File: src/rtl/fir_sample_feeder.sv
// fir_sample_feeder: input FIFO, 29-tap complex sample delay line and the
// three-pass control strobes that sequence the FIR datapath accumulator.

package fir_sample_feeder_pkg;
  localparam int DATA_W = 24;
  localparam int TAPS   = 29;

  typedef struct packed {
    logic signed [DATA_W-1:0] I;
    logic signed [DATA_W-1:0] Q;
  } samp_t;
endpackage

module fir_sample_feeder
  import fir_sample_feeder_pkg::*;
#(
  parameter int DEPTH   = 4,
  parameter int ACC_DLY = 2
) (
  input  logic                     clk,
  input  logic                     reset,
  input  logic                     PushIn,
  input  logic signed [DATA_W-1:0] SampI,
  input  logic signed [DATA_W-1:0] SampQ,
  output logic                     StopIn,
  output samp_t [TAPS-1:0]         samp,
  output logic [1:0]               mux_sel,
  output logic                     partialProductAccumulate_valid,
  output logic                     finalAccumulateRounding_en
);

  localparam int AW = $clog2(DEPTH);

  typedef enum logic [1:0] {
    IDLE  = 2'd0,
    PASS0 = 2'd1,
    PASS1 = 2'd2,
    PASS2 = 2'd3
  } state_t;

  samp_t         mem [DEPTH];
  logic [AW-1:0] wr_ptr;
  logic [AW-1:0] rd_ptr;
  logic [AW:0]   count;
  logic          push;
  logic          pop;
  logic          fifo_empty;

  state_t        state;
  state_t        state_nxt;
  logic          is_pass12;
  logic          is_pass2;
  logic [ACC_DLY:0] pass2_dly;

  // A push while full is dropped; StopIn comes straight off the registered count.
  assign StopIn     = (count == (AW+1)'(DEPTH));
  assign fifo_empty = (count == '0);
  assign push       = PushIn & ~StopIn;

  // Stage: FIFO storage write (data only, no reset needed)
  always_ff @(posedge clk) begin
    if (push) begin
      mem[wr_ptr] <= '{I: SampI, Q: SampQ};
    end
  end

  // FIFO pointers and occupancy; simultaneous push and pop leaves count unchanged
  always_ff @(posedge clk or posedge reset) begin
    if (reset) begin
      wr_ptr <= '0;
      rd_ptr <= '0;
      count  <= '0;
    end else begin
      if (push) wr_ptr <= wr_ptr + 1'b1;
      if (pop)  rd_ptr <= rd_ptr + 1'b1;
      case ({push, pop})
        2'b10:   count <= count + 1'b1;
        2'b01:   count <= count - 1'b1;
        default: count <= count;
      endcase
    end
  end

  // Pass sequencer state register
  always_ff @(posedge clk or posedge reset) begin
    if (reset) begin
      state <= IDLE;
    end else begin
      state <= state_nxt;
    end
  end

  // Pass sequencer: pop on entry to PASS0, one mux_sel value per pass
  always_comb begin
    state_nxt = state;
    pop       = 1'b0;
    mux_sel   = 2'd0;
    case (state)
      IDLE: begin
        if (!fifo_empty) begin
          pop       = 1'b1;
          state_nxt = PASS0;
        end
      end
      PASS0: begin
        state_nxt = PASS1;
      end
      PASS1: begin
        mux_sel   = 2'd1;
        state_nxt = PASS2;
      end
      PASS2: begin
        mux_sel = 2'd2;
        if (!fifo_empty) begin
          pop       = 1'b1;
          state_nxt = PASS0;
        end else begin
          state_nxt = IDLE;
        end
      end
      default: begin
        state_nxt = IDLE;
      end
    endcase
  end

  // Stage: delay line, shifts only on a pop so taps hold for all three passes
  always_ff @(posedge clk or posedge reset) begin
    if (reset) begin
      samp <= '0;
    end else if (pop) begin
      samp <= {samp[TAPS-2:0], mem[rd_ptr]};
    end
  end

  assign is_pass12 = (state == PASS1) || (state == PASS2);
  assign is_pass2  = (state == PASS2);

  // Accumulate-valid tap: pass12 term lined up with the datapath accumulator input
  generate
    if (ACC_DLY == 0) begin : g_vld_nodly
      assign partialProductAccumulate_valid = is_pass12;
    end else begin : g_vld_dly
      logic [ACC_DLY-1:0] pass12_dly;

      // Stage: pass12 control pipe, cleared by reset so no stale accumulate survives
      always_ff @(posedge clk or posedge reset) begin
        if (reset) begin
          pass12_dly <= '0;
        end else begin
          pass12_dly[0] <= is_pass12;
          for (int k = 1; k < ACC_DLY; k++) begin
            pass12_dly[k] <= pass12_dly[k-1];
          end
        end
      end

      assign partialProductAccumulate_valid = pass12_dly[ACC_DLY-1];
    end
  endgenerate

  // Stage: pass2 control pipe, one cycle longer so the final strobe follows the last accumulate
  always_ff @(posedge clk or posedge reset) begin
    if (reset) begin
      pass2_dly <= '0;
    end else begin
      pass2_dly[0] <= is_pass2;
      for (int k = 1; k <= ACC_DLY; k++) begin
        pass2_dly[k] <= pass2_dly[k-1];
      end
    end
  end

  assign finalAccumulateRounding_en = pass2_dly[ACC_DLY];

endmodule

File: config.mk
export PLATFORM = asap7
export DESIGN_NAME = fir_sample_feeder
export DESIGN_NICKNAME = d
export VERILOG_FILES = /design/src/rtl/fir_sample_feeder.sv
export SDC_FILE = /design/constraint.sdc
export NUM_CORES = 2
export LEC_CHECK = 0
export BUFFER_PORTS_ARGS = -buffer_cell BUFx2_ASAP7_75t_R
export CORE_AREA = 1 1 49 49.2
export CORNER = WC
export CTS_BUF_LIST = BUFx4_ASAP7_75t_R
export DETAILED_ROUTE_END_ITERATION = 8
export DIE_AREA = 0 0 50 50.2
export GPL_TIMING_DRIVEN = 0
export HOLD_SLACK_MARGIN = 5.0
export MAX_ROUTING_LAYER = M5
export PLACE_DENSITY = 0.67
export SLEW_MARGIN = 25
export SYNTH_ARGS = -nofsm -noshare
export SYNTH_HDL_FRONTEND = slang
export SYNTH_SLANG_ARGS = --single-unit
File: constraint.sdc
# times in ps, capacitances in fF
create_clock -name clk -period 19480 [get_ports clk]
set_input_delay 974 -clock clk [delete_from_list [all_inputs] [get_ports clk]]
set_output_delay 974 -clock clk [all_outputs]
set_load 5 [all_outputs]
==> results.md <==
* M2 Routed Length at 10.1 mm
* Max-slew headroom at 65.5%
* Final Hold Fails at 0
* Die H at 50.2 µm
* TritonCTS Buffers at 303
* Final worst-path cycle share at 7.50%
* Share of cells above drive strength 1 at 37.7%
* Finish-stage setup viols at 0
* Pwr Total at 0.508 mW
* Core area at 2300 µm²
* Hold buffer count at CTS at 0
* First-pass GRT wire length at 46.1 mm
* YS warnings at 1
* Most frequent cells after synthesis: INVx1, NAND2x1, DFFASRHQNx1, OA21x2, BUFx2
* Switching Power at 0.228 mW
* Final nets at 10200
* Mapped Cells at 6939
* Area delta synth->final at 24.1%
* Cell Chain, Critical Path: BUFx2, INVx1, AND2x2, BUFx2
* RSZ-0062 raised after global routing: no
* Combinational power share at 57.3%
* Crit path largest cell delay at 95 ps
* Main synth FF type: DFFASRHQNx1
* Clk pwr share at 12.0%
* Max IR drop VDD at 165 µV
* Placer Congestion at 0.723
* Asr flop ratio synth at 88.0%
* Routed M4 length at 6.01 mm
* Detail Route M3 WL at 15.8 mm
* Area leader, netlist: DFFASRHQNx1
* Total congestion overflow at 0
* Number of global-route vias before repair at 67200
* Worst Path Arrival at 487 ps
* Max-slew violations at 0
* Net Sw Frac at 44.9%
* Status: finished, final reports clean
* Total die area at 2510 µm²
* WHS at 58.4 ps
* Area share of the largest cell type after synthesis at 52.5%
* Place WS at 17969 ps
* Initial Util at 44.1%
* Number of H-tree levels at 5
* Power per Cell Area at 403 nW/µm²
* Main area contributors after synthesis: DFFASRHQNx1, OA21x2, NAND2x1
* Mapped Avg Cell Area at 0.146 µm²
* WL final at 33.4 mm
* Critical path fanouts, max at 10
* # Post-CTS Setup Buffers at 0
* WS Path Type: reg2out
* Fin util at 54.7%
* I/O pins at 1448
* Clock-pin transition on the worst setup and hold timing paths at 26 ps
* Post-cts resize count at 0
* Worst-Skew Late Latency at 236 ps
* Buffers added on ports at 1447
* CP Launch Type: flop
* Clock skew at 27.1 ps
* Max clock buf depth at 4
* Post-DP HPWL at 27.2 mm
* WP data required at 18506 ps
* Sum Neg Setup Slack at 0 ps
* Sink Count at 1598
* Pre-antenna DRT Iters at 5
* All-Layer GR Usage at 20.1%
* Pin count of the biggest net entering global routing at 32
* Leak at 13000 nW
* Setup WS post-layout at 18019 ps
* CP most frequent cell: BUFx2
* Root Driver: BUFx4
* N_diodes at 0
* Pint at 0.267 mW
* 1st-iter DRT viols at 1621
* Cell Area, Synth at 1020 µm²
* Flops & latches, synth at 1598
* Sequential share of the synthesized area at 58.0%
* Most common cell in the synthesized netlist: INVx1
* Residual DRC at 0
* Via Count at 77500
* Die X at 50 µm
* Fmax at 0.684 GHz
* Vias per Instance at 7.19
* Max_cap viols at 0
* Row cnt at 178
* Tmin final at 1461 ps
* Register share of total power at 30.7%
* CTS tree: built
* Crit path capture type: output port
* Hold Crit Class: reg2reg
* Yosys cell types at 23
* Wire per inst at 3.10 µm
* Slowest CP cell: DFFASRHQNx1
* Slew of the pin with the lowest slew margin at 110 ps
* Final ANT Viol Nets at 0
* Fillers at 12200
flip-flops by register name, summed over array words and instances (netlist names):
name / cells
rd_ptr: 2
pass2_dly: 3
mem: 192
count: 3
samp: 1392
state: 2
g_vld_dly.pass12_dly: 2
wr_ptr: 2
cell type report:
cell class | instances | area (µm²) | share of cell area (%)
flip-flops and latches | 1598 | 589 | 46.7
multi-input cells | 3395 | 321 | 25.5
repair buffers | 1502 | 122 | 9.71
inverters | 1549 | 67.8 | 5.38
tie cells | 1406 | 61.5 | 4.88
clock buffers | 444 | 45.3 | 3.60
plain buffers | 396 | 37.6 | 2.98
well taps | 446 | 13.0 | 1.03
clock inverters | 46 | 2.73 | 0.216
power by group through the flow:
| stage | combinational (mW) | clock [mW] | sequential, mW |
|---|---|---|---|
| after CTS | 0.290 | 0.0609 | 0.156 |
| after floorplan | 0.219 | 0 | 0.164 |
| after global routing | 0.301 | 0.0640 | 0.158 |
| final | 0.291 | 0.0609 | 0.156 |
| after detailed placement | 0.289 | 0 | 0.158 |
| after global placement | 0.287 | 0 | 0.172 |
logic make-up (layout without fill, tap and decap cells):
logic type / Yosys count / after routing / share of synthesized area, %
xor+xnor: 8 / 8 / 0.128
compound gates: 1690 / 1690 / 16.9
flops: 1598 / 1598 / 58.0
buf+inv: 1945 / 3937 / 10.4
other cells: 1 / 1406 / 0.00431
simple gates: 1696 / 1696 / 14.6
fa+ha+maj: 1 / 1 / 0.0129
cells in the final DEF, fill, tap and decap left out, types with 2 or more instances in the layout:
| cell | n |
|---|---|
| BUFx6f | 44 |
| OR4x1 | 2 |
| INVx2 | 39 |
| INVx1 | 1551 |
| OR3x1 | 49 |
| BUFx4f | 76 |
| INVx3 | 3 |
| BUFx12 | 2 |
| AND3x1 | 97 |
| BUFx3 | 61 |
| AO21x1 | 194 |
| BUFx16f | 45 |
| OA21x2 | 1393 |
| NOR2x1 | 98 |
| NAND2x1 | 1445 |
| OA211x2 | 102 |
| TIEHIx1 | 1406 |
| BUFx4 | 444 |
| DFFHQNx1 | 192 |
| XNOR2x2 | 6 |
| BUFx12f | 14 |
| AND2x2 | 5 |
| DFFASRHQNx1 | 1406 |
| BUFx2 | 1655 |
stage by stage:
step                      instance area, µm²  instances
final                                   1260      10800
after floorplan                         1080       8344
after CTS                               1260      10800
after detailed placement                1210      10300
after global routing                    1260      10800
after global placement                  1200      10200
per-layer routing:
layer  global-route usage (%)  part of all wire (%)  up-vias
M5                       4.02                   4.3        0
M1                          -                     -    26000
M6                          -                     0        0
M2                       32.8                    30    43200
M3                       30.8                    47     6986
M7                          -                     0        -
M4                       8.60                    18     1274
final timing paths:
path                                      endpoint                     from  slack (ps)  cells past startpoint
min                        g_vld_dly.pass12_dly[1]  g_vld_dly.pass12_dly[0]          58                      1
max in group asynchronous               samp[1344]                    reset       18171                     12
min reg2reg                g_vld_dly.pass12_dly[1]  g_vld_dly.pass12_dly[0]          58                      1
min in group asynchronous                samp[792]                    reset         755                      2
max                                         StopIn                 count[2]       18019                      4
max reg2reg                              samp[956]                 state[0]       18905                      6
critical path, delay by kind of cell (launching register included):
family                 cells  cell delay [ps]
buffers and inverters      3              129
flip-flops                 1               95
AND/OR/NAND/NOR            1               33
Power figures use the tool's default switching activity.
